### config.mk
export PLATFORM = asap7
export DESIGN_NAME = sap_control_sequencer
export DESIGN_NICKNAME = d
export VERILOG_FILES = /design/src/rtl/sap_pkg.sv /design/src/rtl/sap_microcode_decode.sv /design/src/rtl/sap_control_sequencer.sv
export SDC_FILE = /design/constraint.sdc
export NUM_CORES = 1
export LEC_CHECK = 0
export ABC_AREA = 1
export BUFFER_PORTS_ARGS = -buffer_cell BUFx2_ASAP7_75t_R
export CORE_ASPECT_RATIO = 0.75
export CORE_MARGIN = 1
export CORE_UTILIZATION = 50
export CORNER = TC
export DETAILED_ROUTE_END_ITERATION = 12
export PLACE_DENSITY = 0.88
export SETUP_SLACK_MARGIN = 30.0
export SYNTH_ARGS = -nofsm -noshare
export SYNTH_HDL_FRONTEND = slang
export SYNTH_HIERARCHICAL = 1
export SYNTH_MINIMUM_KEEP_SIZE = 0
export SYNTH_SLANG_ARGS = --single-unit
### constraint.sdc
# times in ps, capacitances in fF
create_clock -name clk -period 220 [get_ports clk]
set_input_delay 33 -clock clk [delete_from_list [all_inputs] [get_ports clk]]
set_output_delay 33 -clock clk [all_outputs]
set_load 3 [all_outputs]
### src/rtl/sap_pkg.sv
// Shared opcodes, T-state encoding and control-word layout
// for the SAP control sequencer and its microcode decoder.
package sap_pkg;

    localparam int DATA_WIDTH   = 8;
    localparam int OPCODE_WIDTH = 4;
    localparam int NUM_STEPS    = 5;
    localparam int STEP_WIDTH   = 3;

    localparam logic [OPCODE_WIDTH-1:0] OP_NOP = 4'h0;
    localparam logic [OPCODE_WIDTH-1:0] OP_LDA = 4'h1;
    localparam logic [OPCODE_WIDTH-1:0] OP_ADD = 4'h2;
    localparam logic [OPCODE_WIDTH-1:0] OP_SUB = 4'h3;
    localparam logic [OPCODE_WIDTH-1:0] OP_STA = 4'h4;
    localparam logic [OPCODE_WIDTH-1:0] OP_LDI = 4'h5;
    localparam logic [OPCODE_WIDTH-1:0] OP_JMP = 4'h6;
    localparam logic [OPCODE_WIDTH-1:0] OP_JC  = 4'h7;
    localparam logic [OPCODE_WIDTH-1:0] OP_JZ  = 4'h8;
    localparam logic [OPCODE_WIDTH-1:0] OP_OUT = 4'hE;
    localparam logic [OPCODE_WIDTH-1:0] OP_HLT = 4'hF;

    localparam int CW_PC_OUT     = 0;
    localparam int CW_PC_INC     = 1;
    localparam int CW_JUMP       = 2;
    localparam int CW_MAR_LOAD   = 3;
    localparam int CW_RAM_OUT    = 4;
    localparam int CW_RAM_LOAD   = 5;
    localparam int CW_IR_LOAD    = 6;
    localparam int CW_IR_OUT     = 7;
    localparam int CW_A_LOAD     = 8;
    localparam int CW_A_OUT      = 9;
    localparam int CW_B_LOAD     = 10;
    localparam int CW_ALU_OUT    = 11;
    localparam int CW_ALU_SUB    = 12;
    localparam int CW_FLAGS_LOAD = 13;
    localparam int CW_OUT_LOAD   = 14;
    localparam int CW_HALT       = 15;
    localparam int CW_WIDTH      = 16;

    typedef enum logic [STEP_WIDTH-1:0] {
        T0 = 3'd0,
        T1 = 3'd1,
        T2 = 3'd2,
        T3 = 3'd3,
        T4 = 3'd4
    } step_e;

    typedef logic [CW_WIDTH-1:0] cw_t;

endpackage

### src/rtl/sap_microcode_decode.sv
// Combinational microcode ROM: {opcode, step, flags} to control word.
// CW_HALT is an internal strobe that sets the halt latch.
module sap_microcode_decode
    import sap_pkg::*;
(
    input  logic [OPCODE_WIDTH-1:0] opcode,
    input  step_e                   step,
    input  logic                    flag_c,
    input  logic                    flag_z,
    output cw_t                     cw
);

    always_comb begin
        cw = '0;
        unique case (step)
            T0: begin
                cw[CW_PC_OUT]   = 1'b1;
                cw[CW_MAR_LOAD] = 1'b1;
            end
            T1: begin
                cw[CW_RAM_OUT] = 1'b1;
                cw[CW_IR_LOAD] = 1'b1;
                cw[CW_PC_INC]  = 1'b1;
            end
            T2: begin
                case (opcode)
                    OP_LDA, OP_ADD, OP_SUB, OP_STA: begin
                        cw[CW_IR_OUT]   = 1'b1;
                        cw[CW_MAR_LOAD] = 1'b1;
                    end
                    OP_LDI: begin
                        cw[CW_IR_OUT] = 1'b1;
                        cw[CW_A_LOAD] = 1'b1;
                    end
                    OP_JMP: begin
                        cw[CW_IR_OUT] = 1'b1;
                        cw[CW_JUMP]   = 1'b1;
                    end
                    OP_JC: begin
                        cw[CW_IR_OUT] = flag_c;
                        cw[CW_JUMP]   = flag_c;
                    end
                    OP_JZ: begin
                        cw[CW_IR_OUT] = flag_z;
                        cw[CW_JUMP]   = flag_z;
                    end
                    OP_OUT: begin
                        cw[CW_A_OUT]    = 1'b1;
                        cw[CW_OUT_LOAD] = 1'b1;
                    end
                    OP_HLT: cw[CW_HALT] = 1'b1;
                    default: cw = '0;
                endcase
            end
            T3: begin
                case (opcode)
                    OP_LDA: begin
                        cw[CW_RAM_OUT] = 1'b1;
                        cw[CW_A_LOAD]  = 1'b1;
                    end
                    OP_ADD, OP_SUB: begin
                        cw[CW_RAM_OUT] = 1'b1;
                        cw[CW_B_LOAD]  = 1'b1;
                    end
                    OP_STA: begin
                        cw[CW_A_OUT]    = 1'b1;
                        cw[CW_RAM_LOAD] = 1'b1;
                    end
                    default: cw = '0;
                endcase
            end
            T4: begin
                if (opcode == OP_ADD || opcode == OP_SUB) begin
                    cw[CW_ALU_OUT]    = 1'b1;
                    cw[CW_A_LOAD]     = 1'b1;
                    cw[CW_FLAGS_LOAD] = 1'b1;
                    cw[CW_ALU_SUB]    = (opcode == OP_SUB);
                end
            end
            default: cw = '0;
        endcase
    end

endmodule

### src/rtl/sap_control_sequencer.sv
// SAP control unit: IR, T-state counter, flags and halt latch,
// with reset/halt gating of the decoded control word.
module sap_control_sequencer
    import sap_pkg::*;
(
    input  logic                  clk,
    input  logic                  rst,
    input  logic [DATA_WIDTH-1:0] bus,
    input  logic                  cf,
    input  logic                  zf,
    output logic                  pc_out,
    output logic                  pc_inc,
    output logic                  jump,
    output logic                  mar_load,
    output logic                  ram_out,
    output logic                  ram_load,
    output logic                  ir_load,
    output logic                  ir_out,
    output logic [3:0]            ir_operand,
    output logic                  a_load,
    output logic                  a_out,
    output logic                  b_load,
    output logic                  alu_out,
    output logic                  alu_sub,
    output logic                  flags_load,
    output logic                  out_load,
    output logic                  halt,
    output logic [STEP_WIDTH-1:0] step
);

    step_e                 step_q;
    logic [DATA_WIDTH-1:0] ir_q;
    logic                  flag_c_q;
    logic                  flag_z_q;
    logic                  halted_q;
    cw_t                   cw;
    cw_t                   cw_g;

    sap_microcode_decode u_decode (
        .opcode (ir_q[DATA_WIDTH-1 -: OPCODE_WIDTH]),
        .step   (step_q),
        .flag_c (flag_c_q),
        .flag_z (flag_z_q),
        .cw     (cw)
    );

    always_ff @(posedge clk) begin
        if (rst) begin
            step_q   <= T0;
            ir_q     <= '0;
            flag_c_q <= 1'b0;
            flag_z_q <= 1'b0;
            halted_q <= 1'b0;
        end else if (!halted_q) begin
            step_q <= (step_q == T4) ? T0 : step_e'(step_q + 3'd1);
            if (cw[CW_IR_LOAD])
                ir_q <= bus;
            if (cw[CW_FLAGS_LOAD]) begin
                flag_c_q <= cf;
                flag_z_q <= zf;
            end
            if (cw[CW_HALT])
                halted_q <= 1'b1;
        end
    end

    // Reset and halt both silence every control line immediately.
    assign cw_g = (rst || halted_q) ? '0 : cw;

    assign pc_out     = cw_g[CW_PC_OUT];
    assign pc_inc     = cw_g[CW_PC_INC];
    assign jump       = cw_g[CW_JUMP];
    assign mar_load   = cw_g[CW_MAR_LOAD];
    assign ram_out    = cw_g[CW_RAM_OUT];
    assign ram_load   = cw_g[CW_RAM_LOAD];
    assign ir_load    = cw_g[CW_IR_LOAD];
    assign ir_out     = cw_g[CW_IR_OUT];
    assign a_load     = cw_g[CW_A_LOAD];
    assign a_out      = cw_g[CW_A_OUT];
    assign b_load     = cw_g[CW_B_LOAD];
    assign alu_out    = cw_g[CW_ALU_OUT];
    assign alu_sub    = cw_g[CW_ALU_SUB];
    assign flags_load = cw_g[CW_FLAGS_LOAD];
    assign out_load   = cw_g[CW_OUT_LOAD];
    assign ir_operand = ir_q[3:0];
    assign halt       = halted_q & ~rst;
    assign step       = step_q;

endmodule

## After elaboration in Yosys (flattened, before gate mapping)

Index checks and enable logic that the tools add are counted.

- Bits of input ports: 12
- Register bits after elaboration: 14
- Logic and storage cells: 59
- Output and inout bits: 23

- Multiplexer cells: 27
- Reductions and logical operators: 9
- Eq/ne operators: 14
- Bitwise gates (word level): 3
- Add/sub/neg operators: 1

Operators by type and width:

| kind | number |
|---|---|
| 4-bit by 3-bit == test with 1-bit output (second input constant) | 4 |
| 1-bit 2-to-1 mux | 16 |
| 15-bit 2-to-1 mux | 1 |
| 4-bit == test (second input constant) | 3 |
| 3-bit 2-to-1 mux | 3 |
| 1-bit one-hot mux with 3 select lines | 3 |
| 4-bit by 2-bit == test with 1-bit output (second input constant) | 2 |
| 3-bit by 2-bit == test with 1-bit output (second input constant) | 2 |
| 6-bit OR reduction | 1 |
| 4-bit by 1-bit == test with 1-bit output (second input constant) | 1 |
| 1-bit one-hot mux with 2 select lines | 2 |
| 2-bit one-hot mux with 2 select lines | 1 |
| 2-bit AND reduction | 2 |
| 4-bit OR reduction | 1 |
| 3-bit by 1-bit adder with 3-bit output (second input constant) | 1 |
| 3-bit by 1-bit == test with 1-bit output (second input constant) | 1 |
| 3-bit == test (second input constant) | 1 |
| 3-bit zero test | 1 |
| 3-bit OR reduction | 1 |
| 1-bit logical OR | 2 |
| 2-bit 2-to-1 mux | 1 |
| 1-bit NOT | 2 |
| 2-bit OR reduction | 1 |
| 1-bit bitwise AND | 1 |

## Depth between registers and ports, before layout

Gate-level depths: netlist (run 1).

- Word-level depth: 5
- Gate-level depth with buffers: 9
- Depth with buffers taken out: 8

## Cells and area by module

The synthesis (run 1) kept the hierarchy.

By module, submodules not included:

| module | area each (µm²) | sequential area each (µm²) | cells each | times used |
|---|---|---|---|---|
| sap_control_sequencer | 14.770 | 4.082 | 117 | 1 |
| sap_microcode_decode | 5.016 | 0.000 | 53 | 1 |

## Worst setup path after synthesis (run 1)

Ideal clock, no wire load.

- Path type: register to register
- Start: register step_q[0], in the netlist step[0]
- End: register flag_c_q
- Buffers on the path: 1
- Library setup time: 20.2 ps
- Period minus slack after synthesis: 263.6 ps
- Path slack: -43.6 ps
- Cell stages (with the launch flop): 10
- Data required time: 199.8 ps
- Data arrival time: 243.4 ps
- Cell sequence: DFFHQNx1 > INVx2 > INVx1 > AND3x1 > NAND2x2 > INVx1 > BUFx2 > AND2x4 > OAI21x1 > NOR2x2

- Word-level cells in the longest chain between the ends: 3

RTL lines:

| what | RTL line | source |
|---|---|---|
| start: declaration | sap_control_sequencer.sv:31 | `step_e step_q;` |
| start signal: assignment | sap_control_sequencer.sv:55 | `step_q <= (step_q == T4) ? T0 : step_e'(step_q + 3'd1);` |
| 3-bit == test | sap_microcode_decode.sv:15 | `unique case (step)` |
| 3-bit 2-to-1 mux | -- |  |
| net cw[13] | sap_control_sequencer.sv:36 | `cw_t cw;` |
| 2-bit AND reduction (no source line) | -- |  |
| end signal: assignment | sap_control_sequencer.sv:51 | `flag_c_q <= 1'b0;` |
| end signal: assignment | sap_control_sequencer.sv:59 | `flag_c_q <= cf;` |
| end: declaration | sap_control_sequencer.sv:33 | `logic flag_c_q;` |

The timed path passes the listed nets, and every way through them passes these cells.
A chain may end at the register's enable or synchronous reset.

## Worst setup path in the final report (run 1)

- Start: register step_q[2], in the netlist step[2]
- End: output a_load

- Word-level cells in the longest chain between the ends: 3
- Elaborated cells between the ends (all ways): 5
- Classes of those cells: eq/ne: 3; mux: 2

RTL lines:

| what | RTL line | source |
|---|---|---|
| 3-bit == test or 3-bit by 2-bit == test with 1-bit output (tied branches) | sap_microcode_decode.sv:15 |  |
| 1-bit one-hot mux with 3 select lines * | sap_microcode_decode.sv:15 |  |
| net cw[8] | sap_control_sequencer.sv:36 |  |
| 15-bit 2-to-1 mux * | sap_control_sequencer.sv:68 | `assign cw_g = (rst \|\| halted_q) ? '0 : cw;` |
| end: declaration | sap_control_sequencer.sv:20 | `output logic a_load,` |

Mark *: on every way through the listed nets, which the timed path passes. The rest lies on a longest branch.

==> flow_summary_export.csv, run 1 <==
group,metric,value,unit
status,outcome,"finished with violations",
status,failing_checks,"negative setup slack",
global_route,grt_util_m2,16.60,%
critical_path,startpoint_type,"flop",
detailed_routing,post_drt_via_cell_ratio,5.670,
clock_tree,cts_max_path_buffers,2,
clock_tree,htree_num_levels,1,
finish,nets,252,
placed_design,place_congestion,0.5099,
timing,final_hold_viol_count,0,
global_route,vias_in_the_first_global_route,1479,
finish,num_antenna_cells,0,
power,p_sw_share,42.68,%
detailed_routing,drt_drc_violations_left,0,
global_route,grt_busiest_layer,"M2",
timing,slew-limit-headroom,85.09,%
clock_tree,clk_latency,41,ps
timing,rsz0062_at_grt,"yes",
logic_synthesis,syn_inst,170,
power,combinational_share_of_power,77.2,%
timing,timing_worst_slew_pin_value,47.72,ps
detailed_routing,drt_iter0_drc,12,
critical_path,end_kind,"output pin",
clock_tree,cts-root-buf,"BUFx2",
logic_synthesis,cell_types_with_the_highest_counts_after_synthesis,"INVx1 (30), NOR2x1 (19), AND3x1 (16), OAI21x1 (16), DFFHQNx1 (14)",
finish,layout_overhead_on_the_synthesized_area,48.34,%
finish,drive_gt1_share,58.82,%
clock_tree,cts_buffers,3,
placed_design,numPlacedInstances,252,
power,internal_power,429.5,µW
logic_synthesis,synth.distinct_cells,28,
global_route,grt_max_degree,27,
logic_synthesis,synth_seq_area_share,20.63,%
die,coreArea,37.12,µm²
placed_design,numPortBuffers,34,
timing,min_period_over_period,131.5,%
flow_run,drv_cap,0,
global_route,use_m3,14.49,%
logic_synthesis,ys_ff_latch,14,
logic_synthesis,synth_top_area_share,20.63,%
power,clock_power_share,4.9,%
global_route,grt_remaining_overflow,0,
detailed_routing,avgRoutedWirePerCell,1.558,µm
timing,setup_slack,-69.23,ps
finish,layoutNonFillerInstCount,276,
detailed_routing,router_iterations_before_antenna_repair,2,
die,fp.dieW,9.263,µm
die,dieArea,68.98,µm²
logic_synthesis,synth-warning-count,33,
detailed_routing,drtAntennaViolNets,0,
timing,holdWs,29.92,ps
power,seq_power_share,17.8,%
power,vdd_ir_drop_max,6737,µV
detailed_routing,num_vias,1565,
critical_path,worst-setup-path-type,"reg2out",
logic_synthesis,synthFlopType,"DFFHQNx1",
die,number_of_top_level_design_ports,35,
logic_synthesis,synth.largest_area_cell,"DFFHQNx1",
timing,final-setup-viol-count,28,
logic_synthesis,post_synth.cell_area_avg,0.1164,µm²
die,start_util,53.30,%
clock_tree,clock_sink_count,14,
finish,fin_util,79.07,%
critical_path,cp.arrival,256,ps
logic_synthesis,syn_area,19.79,µm²
clock_tree,clk_transition_reported_paths,25,ps
global_route,grt.m4_usage,2.575,%
timing,finalWorstPathRequiredPeriod,289.2,ps
clock_tree,cts_tree,"done",
logic_synthesis,synth.top_cells.by_area,"DFFHQNx1 (21%), OAI21x1 (9.4%), NOR2x1 (8.4%), AND3x4 (7.2%), AND3x1 (7.1%)",
logic_synthesis,syn_nets,182,
global_route,grt_use_total,7.227,%
hold_path,worst_hold_path_type,"in2reg",
power,leakage,34.29,nW
power,power.density,25530,mW/mm²
critical_path,worstPathRequired,187,ps
placed_design,hpwl_after_detailed_placement,273,µm
timing,achievable-frequency,3457,MHz
critical_path,crit_path_max_fanout,5,
detailed_routing,wire_length_reported_by_the_detailed_router,430,µm
logic_synthesis,async_flop_share,0,%
power,p_sw,319.8,µW
die,rows,19,
timing,finClkSkew,2.720,ps
die,die_height,7.447,µm
global_route,grt_pass1_wl,663,µm
logic_synthesis,most_frequent_cell_after_synthesis,"INVx1",
timing,timing.final.max_slew_violations,0,
timing,fin_setup_tns,-1241,ps
==> cells in the final DEF, fill, tap and decap left out, drive strengths merged <==
cell type / synthesis / final
BUF: 13 / 81
INV: 38 / 38
AND3: 31 / 31
NOR2: 25 / 25
NAND2: 17 / 17
OAI21: 16 / 16
DFFHQN: 14 / 14
AND2: 6 / 6
AOI21: 2 / 2
NOR3: 2 / 2
AO21: 2 / 2
NAND3: 2 / 2
OR4: 1 / 1
AOI211: 1 / 1
==> stage by stage <==
stage	setup slack, ps	instance area, µm²	total power [mW]
6_report	-69.23	29.35	0.7494
5_1_grt	-78.89	29.35	0.7719
4_1_cts	-69.10	27.70	0.6895
3_5_place_dp	-22.74	23.95	0.5422
3_3_place_gp	-20.74	23.95	0.5363
2_1_floorplan	-21.65	20.28	0.4490
==> flip-flops by register name, summed over array words and instances, names as in the netlist <==
name      cells
flag_z_q      1
ir_q          8
flag_c_q      1
halted_q      1
step          3
==> metal layers <==
layer / wire length (µm) / vias to the layer above
M1: - / 653
M2: 172 / 824
M3: 208 / 76
M4: 41 / 12
M5: 8 / 0
M6: 0 / 0
M7: 0 / -
==> path summary, 6_finish.rpt <==
path	from	endpoint	slack, ps	cells past startpoint
worst max-delay path	step[2]$_SDFFE_PP0N_	a_load	-69	7
worst min-delay path	bus[2]	ir_q[2]$_SDFFE_PP0P_	30	4
worst max register to register	step[2]$_SDFFE_PP0N_	ir_q[6]$_SDFFE_PP0P_	-37	9
worst min register to register	ir_q[1]$_SDFFE_PP0P_	ir_q[1]$_SDFFE_PP0P_	67	3
==> layout make-up <==
class | instances | area, µm²
Multi-Input combinational cell | 105 | 13.14
Fill cell | 153 | 7.771
Sequential cell | 14 | 4.082
Clock buffer | 3 | 0.2187
Inverter | 38 | 2.216
Tap cell | 38 | 1.108
Timing Repair Buffer | 78 | 8.588
==> logic make-up (layout without fill, tap and decap cells) <==
logic type,count (synthesis),count (layout),share of synthesized area [%]
AND/OR/NAND/NOR,84,84,47.38
AO/OA/AOI/OAI,21,21,12.45
flip-flops,14,14,20.63
buffers and inverters,51,119,19.53
==> worst max-delay path, cell delays in order, from the launching register on <==
cell and delay, ps:
DFFHQNx1 63, INVx2 23, INVx2 16, AND3x4 32, NAND2x1 13, NAND3x1 19
AND3x4 29, BUFx6f 17
==> power groups by stage <==
| stage | clock network (mW) | registers (mW) | logic (mW) |
|---|---|---|---|
| after global routing | 0.0390 | 0.135 | 0.598 |
| after global placement | 0 | 0.136 | 0.401 |
| after detailed placement | 0 | 0.136 | 0.406 |
| after CTS | 0.0365 | 0.133 | 0.521 |
| after floorplan | 0 | 0.140 | 0.309 |
| final | 0.0370 | 0.134 | 0.579 |
==> what timing repair did <==
item | in CTS | in global routing
cloned | 0 | 0
hold buffers | 0 | 0
resized for setup | 56 | 22
setup buffers | 14 | 7
setup endpoints to repair | 28 | 33
pin swaps | 25 | 20
Note: power is estimated with default switching activity, not from simulation.
==> run 2, diff against run 1 <==
--- a/config.mk
+++ b/config.mk
@@ -5,14 +5,13 @@
 export SDC_FILE = /design/constraint.sdc
 export NUM_CORES = 1
 export LEC_CHECK = 0
-export ABC_AREA = 1
 export BUFFER_PORTS_ARGS = -buffer_cell BUFx2_ASAP7_75t_R
 export CORE_ASPECT_RATIO = 0.75
 export CORE_MARGIN = 1
-export CORE_UTILIZATION = 50
+export CORE_UTILIZATION = 47
 export CORNER = TC
 export DETAILED_ROUTE_END_ITERATION = 12
-export PLACE_DENSITY = 0.88
+export PLACE_DENSITY = 0.87
 export SETUP_SLACK_MARGIN = 30.0
 export SYNTH_ARGS = -nofsm -noshare
 export SYNTH_HDL_FRONTEND = slang
==> flow_summary_export.csv, run 2 <==
group,metric,value,unit
critical_path,timing.reg2reg.setup_slack,-48,ps
detailed_routing,route.m3.wl,226,µm
timing,finClkSkew,2.857,ps
finish,layout_common_cells,"BUFx6f (32), BUFx3 (24), BUFx2 (18), OA211x2 (14), DFFHQNx1 (14)",
critical_path,worst-setup-path-type,"reg2out",
logic_synthesis,syn_inst,132,
placed_design,place_congestion,0.4801,
detailed_routing,wire_length_reported_by_the_detailed_router,429,µm
finish,num_antenna_cells,0,
finish,final_common_cell,"BUFx6f",
logic_synthesis,cell_types_with_the_highest_counts_after_synthesis,"AND3x1 (17), INVx1 (17), DFFHQNx1 (14), OA211x2 (14), NAND2x1 (12)",
finish,largest_register,"ir_q",
die,coreArea,29.74,µm²
global_route,vias_in_the_first_global_route,1356,
timing,min_period_over_period,135.0,%
timing,fin_setup_tns,-1470,ps
critical_path,worstPathRequired,187,ps
die,die_height,6.910,µm
finish,drive_gt1_share,69.95,%
critical_path,reg2reg_depth,10,
hold_path,hold_depth,2,
finish,final.fill_count,111,
clock_tree,htree_num_levels,1,
global_route,grt_pass1_wl,622,µm
logic_synthesis,synth.largest_area_cell,"DFFHQNx1",
logic_synthesis,synth.top_cells.by_area,"DFFHQNx1 (27%), OA211x2 (11%), AND3x1 (9.8%), NAND2x1 (6.9%), INVx1 (4.9%)",
timing,finalWorstPathRequiredPeriod,297.0,ps
status,outcome,"finished with violations",
logic_synthesis,post_synth.cell_area_avg,0.1144,µm²
logic_synthesis,async_flop_share,0,%
die,number_of_top_level_design_ports,35,
critical_path,crit_path_max_fanout,6,
critical_path,cp.arrival,264,ps
logic_synthesis,synthFlopType,"DFFHQNx1",
finish,fin_util,82.01,%
logic_synthesis,synth-warning-count,33,
finish,layoutNonFillerInstCount,227,
power,vdd_ir_drop_max,2296,µV
timing,setup_slack,-77.02,ps
critical_path,startpoint_type,"flop",
placed_design,dpl-instance-area,20.00,µm²
flow_run,drv_cap,0,
detailed_routing,router_iterations_before_antenna_repair,2,
logic_synthesis,synth_seq_area_share,27.03,%
placed_design,numPlacedInstances,206,
finish,nets,207,
timing,rsz0062_at_grt,"yes",
hold_path,worst_hold_path_type,"in2reg",
finish,layout_overhead_on_the_synthesized_area,61.48,%
critical_path,reg2reg_to,"ir_q[3]$_SDFFE_PP0P_",
detailed_routing,drt_iter0_drc,79,
clock_tree,cts-root-buf,"BUFx2",
timing,timing_worst_slew_pin_value,54.97,ps
clock_tree,cts_buffers,3,
logic_synthesis,ys_ff_latch,14,
timing,holdWs,6.533,ps
power,leakage,30.65,nW
timing,final_hold_viol_count,0,
timing,timing.final.max_slew_violations,0,
logic_synthesis,synth.distinct_cells,27,
detailed_routing,post_drt_via_cell_ratio,6.564,
timing,achievable-frequency,3367,MHz
hold_path,hold_start,"rst",
die,dieArea,59.05,µm²
detailed_routing,drt_drc_violations_left,0,
finish,largest_reg_flops,8,
clock_tree,clk_transition_reported_paths,24,ps
detailed_routing,route.top_layer_used,"M5",
placed_design,hpwl_after_detailed_placement,258.7,µm
global_route,grt_remaining_overflow,0,
detailed_routing,avgRoutedWirePerCell,1.890,µm
power,power.density,9689,mW/mm²
hold_path,hold_end,"step[2]$_SDFFE_PP0N_",
critical_path,end_kind,"output pin",
timing,final-setup-viol-count,28,
detailed_routing,detail_route.wirelength.m2,140,µm
clock_tree,clk_latency,42,ps
detailed_routing,num_vias,1490,
clock_tree,cts_tree,"done",
detailed_routing,m4RoutedLength,48,µm
placed_design,numPortBuffers,34,
logic_synthesis,syn_nets,144,
power,report.power.total,236.3,µW
global_route,grt_max_degree,29,
logic_synthesis,syn_area,15.11,µm²
die,start_util,50.79,%
placed_design,preCtsSetupSlack,-37.32,ps
timing,slew-limit-headroom,82.82,%
status,failing_checks,"negative setup slack",
finish,post-route-cell-area,24.39,µm²
detailed_routing,drtAntennaViolNets,0,
die,fp.dieW,8.546,µm
die,rows,17,
logic_synthesis,synth_top_area_share,27.03,%
global_route,grt_use_total,8.200,%
clock_tree,clock_sink_count,14,
clock_tree,cts_max_path_buffers,2,
critical_path,worst_r2r_startpoint,"step[2]$_SDFFE_PP0N_",
[run 2: changes by cell type after synthesis, moves of 7 or more]
cell / before / now
AND4x1: 0 / 7
INVx1: 30 / 17
OAI21x1: 16 / 0
OA211x2: 0 / 14
AND3x4: 7 / 0
AND3x2: 8 / 0
NOR2x1: 19 / 5
[run 2: layout make-up]
class,instances,area [µm²],area share [%]
multi-input cells,83,9.871,40.47
well taps,34,0.9914,4.065
clock buffers,3,0.2187,0.8966
inverters,21,1.108,4.543
repair buffers,72,8.121,33.29
flip-flops and latches,14,4.082,16.74
[run 2: power by group]
part | total [mW] | switching (mW) | internal [mW]
Clock | 0.0379 | 0.0237 | 0.0142
Sequential | 0.0878 | 0.00464 | 0.0832
Combinational | 0.111 | 0.0519 | 0.0587
[run 2: logic make-up after synthesis]
family,after synthesis,share of synthesized area [%]
xor gates and xnor gates,1,1.062
DFF,14,27.03
buffers and inverters,36,16.51
and+or+nand+nor,57,36.10
AOI/OAI and AO/OA,24,19.31
[run 2: metal layers]
metal,GRT usage (%),up-vias
M1,-,569
M2,17.29,769
M3,17.41,126
M4,2.715,26
M5,2.251,0
M6,0,0
M7,0,-
[run 2: worst max path at each step]
stage          slack, ps                  from                    to  cells past startpoint
2_1_floorplan        -45  step[0]$_SDFFE_PP0N_  ir_q[0]$_SDFFE_PP0P_                      9
3_3_place_gp         -36  ir_q[7]$_SDFFE_PP0P_                 a_out                      6
3_5_place_dp         -37  ir_q[7]$_SDFFE_PP0P_                 a_out                      6
4_1_cts              -75  ir_q[5]$_SDFFE_PP0P_                ir_out                      6
5_1_grt              -84  step[0]$_SDFFE_PP0N_                a_load                      6
6_report             -77  step[0]$_SDFFE_PP0N_                a_load                      6
[run 2: repair_timing]
action / in CTS / in global routing
hold buffers: 0 / 0
setup buffers: 8 / 9
cloned: 1 / 0
setup endpoints to repair: 31 / 33
pin swaps: 25 / 21
gates resized for setup: 72 / 7
[run 2: critical path, cell delays in order, from the launching register on]
cell	delay, ps
DFFHQNx1	61
INVx2	27
NOR2x1	22
AND2x4	27
AO221x2	35
AND3x4	28
BUFx6f	18
==> run 3, diff against run 2 <==
--- a/config.mk
+++ b/config.mk
@@ -5,14 +5,14 @@
 export SDC_FILE = /design/constraint.sdc
 export NUM_CORES = 1
 export LEC_CHECK = 0
+export ABC_AREA = 1
 export BUFFER_PORTS_ARGS = -buffer_cell BUFx2_ASAP7_75t_R
 export CORE_ASPECT_RATIO = 0.75
 export CORE_MARGIN = 1
-export CORE_UTILIZATION = 47
+export CORE_UTILIZATION = 50
 export CORNER = TC
 export DETAILED_ROUTE_END_ITERATION = 12
-export PLACE_DENSITY = 0.87
-export SETUP_SLACK_MARGIN = 30.0
+export PLACE_DENSITY = 0.88
 export SYNTH_ARGS = -nofsm -noshare
 export SYNTH_HDL_FRONTEND = slang
 export SYNTH_HIERARCHICAL = 1
==> flow_summary_export.csv, run 3 (synthesis results as in run 1) <==
group,metric,value,unit
detailed_routing,num_vias,1541,
detailed_routing,drt_iter0_drc,14,
power,clock_power_share,6.6,%
critical_path,crit_path_max_fanout,5,
flow_run,drv_cap,0,
status,outcome,"finished with violations",
timing,fin_setup_tns,-1134,ps
critical_path,startpoint_type,"flop",
power,internal_power,404.4,µW
timing,rsz0062_at_grt,"yes",
timing,finClkSkew,3.227,ps
clock_tree,clk_latency,43,ps
placed_design,numPlacedInstances,255,
timing,slew-limit-headroom,86.28,%
critical_path,crit_path_cell_trace,"INVx2 > INVx4 > NAND2x2 > NAND2x1 > NAND2x1 > OAI21x1 > NAND2x2 > AND3x4 > BUFx6f",
hold_path,hold_depth,4,
die,fp.dieW,9.263,µm
detailed_routing,drtAntennaViolNets,0,
global_route,grt_max_degree,27,
global_route,grt_use_total,7.266,%
critical_path,cp.arrival,257,ps
timing,achievable-frequency,3444,MHz
clock_tree,cts_buffers,3,
power,vdd_ir_drop_max,6542,µV
detailed_routing,router_iterations_before_antenna_repair,3,
power,p_sw,312.4,µW
critical_path,reg2reg_to,"flag_c_q$_SDFFE_PP0P_",
timing,timing_worst_slew_pin_value,43.91,ps
clock_tree,cts_max_path_buffers,2,
critical_path,end_kind,"output pin",
placed_design,numPortBuffers,34,
placed_design,place_congestion,0.4845,
finish,nets,250,
detailed_routing,avgRoutedWirePerCell,1.535,µm
finish,num_antenna_cells,0,
finish,layout_overhead_on_the_synthesized_area,46.72,%
critical_path,reg2reg_depth,10,
die,dieArea,68.98,µm²
detailed_routing,drt_drc_violations_left,0,
timing,min_period_over_period,132.0,%
timing,setup_slack,-70.36,ps
clock_tree,cts_tree,"done",
timing,final-setup-viol-count,26,
die,coreArea,37.12,µm²
critical_path,worst-setup-path-type,"reg2out",
power,p_sw_share,43.58,%
clock_tree,htree_num_levels,1,
critical_path,timing.reg2reg.setup_slack,-34,ps
power,combinational_share_of_power,74.7,%
hold_path,worst_hold_path_type,"in2reg",
finish,largest_reg_flops,8,
clock_tree,clk_transition_reported_paths,26,ps
die,start_util,53.30,%
hold_path,hold_end,"ir_q[5]$_SDFFE_PP0P_",
finish,final_common_cell,"BUFx3",
global_route,vias_in_the_first_global_route,1531,
status,failing_checks,"negative setup slack",
finish,largest_register,"ir_q",
critical_path,worstPathRequired,187,ps
timing,timing.final.max_slew_violations,0,
finish,final.fill_count,144,
finish,drive_gt1_share,58.65,%
critical_path,worst_r2r_startpoint,"step[1]$_SDFFE_PP0N_",
detailed_routing,wire_length_reported_by_the_detailed_router,422,µm
power,power.density,24690,mW/mm²
power,leakage,33.84,nW
die,die_height,7.447,µm
finish,layoutNonFillerInstCount,275,
global_route,grt_remaining_overflow,0,
finish,layout_common_cells,"BUFx3 (36), BUFx6f (22), INVx1 (20), BUFx2 (20)",
hold_path,hold_start,"bus[5]",
clock_tree,cts-root-buf,"BUFx2",
critical_path,worst_path_largest_cell_delay,57,ps
global_route,grt_pass1_wl,672,µm
critical_path,critical-path-slowest-cell,"DFFHQNx1",
detailed_routing,post_drt_via_cell_ratio,5.604,
clock_tree,clock_sink_count,14,
power,seq_power_share,18.8,%
timing,final_hold_viol_count,0,
clock_tree,post_cts_hold_buffers,0,
timing,finalWorstPathRequiredPeriod,290.4,ps
die,rows,19,
placed_design,hpwl_after_detailed_placement,281.4,µm
die,number_of_top_level_design_ports,35,
run 3: power groups by stage:
stage | clock network [mW] | logic (mW) | registers, mW
4_1_cts | 0.0471 | 0.502 | 0.133
2_1_floorplan | 0 | 0.308 | 0.139
3_3_place_gp | 0 | 0.402 | 0.135
6_report | 0.0471 | 0.535 | 0.134
5_1_grt | 0.0501 | 0.554 | 0.135
3_5_place_dp | 0 | 0.406 | 0.135
run 3: critical path: cells and delay by family, from the launching register on:
kind	cells	cell delay, ps
AO/OA/AOI/OAI	1	15
buffers and inverters	3	53
flip-flops	1	57
AND/OR/NAND/NOR	5	88
run 3: metrics by stage:
| stage | instance area, µm² | hold WS (ps) | power, mW | utilization, % | setup slack [ps] |
|---|---|---|---|---|---|
| after floorplan | 20.24 | 59.56 | 0.4470 | - | -22.30 |
| after global placement | 24.12 | 66.21 | 0.5370 | 64.96 | -29.42 |
| after detailed placement | 24.12 | 67.31 | 0.5416 | 64.96 | -34.66 |
| after CTS | 27.86 | 27.89 | 0.6812 | 75.06 | -72.25 |
| after global routing | 29.03 | 26.41 | 0.7390 | 78.20 | -81.27 |
| final | 29.03 | 27.30 | 0.7168 | 78.20 | -70.36 |
run 3: how the worst max path moves through the flow:
stage	startpoint	endpoint	slack, ps	cells past startpoint
floorplan	step[1]$_SDFFE_PP0N_	ir_q[7]$_SDFFE_PP0P_	-22	8
global placement	ir_q[4]$_SDFFE_PP0P_	ir_out	-29	9
detailed placement	ir_q[7]$_SDFFE_PP0P_	ir_out	-35	8
CTS	ir_q[7]$_SDFFE_PP0P_	ir_out	-72	8
global route	ir_q[5]$_SDFFE_PP0P_	ir_out	-81	9
finish	ir_q[4]$_SDFFE_PP0P_	ir_out	-70	9
run 3: per-layer routing:
layer / vias to the layer above / routed length, µm / part of all wire, % / GRT usage (%)
M7: - / 0 / 0 / 0
M6: 0 / 0 / 0 / 0
M5: 0 / 11 / 2.6 / 2.267
M4: 17 / 37 / 8.8 / 2.106
M3: 84 / 204 / 48 / 14.09
M2: 790 / 168 / 40 / 16.88
M1: 650 / - / - / -
run 3: cell type report:
cell class / count / area [µm²] / area share [%]
repair buffers: 76 / 7.859 / 27.07
well taps: 38 / 1.108 / 3.817
clock buffers: 4 / 0.3353 / 1.155
multi-input cells: 105 / 13.41 / 46.21
flip-flops and latches: 14 / 4.082 / 14.06
inverters: 38 / 2.231 / 7.685
run 3: timing repair:
action,4_1_cts,5_1_grt
setup buffers,9,12
setup endpoints to repair,25,27
resized for setup,68,13
pin swaps,22,20
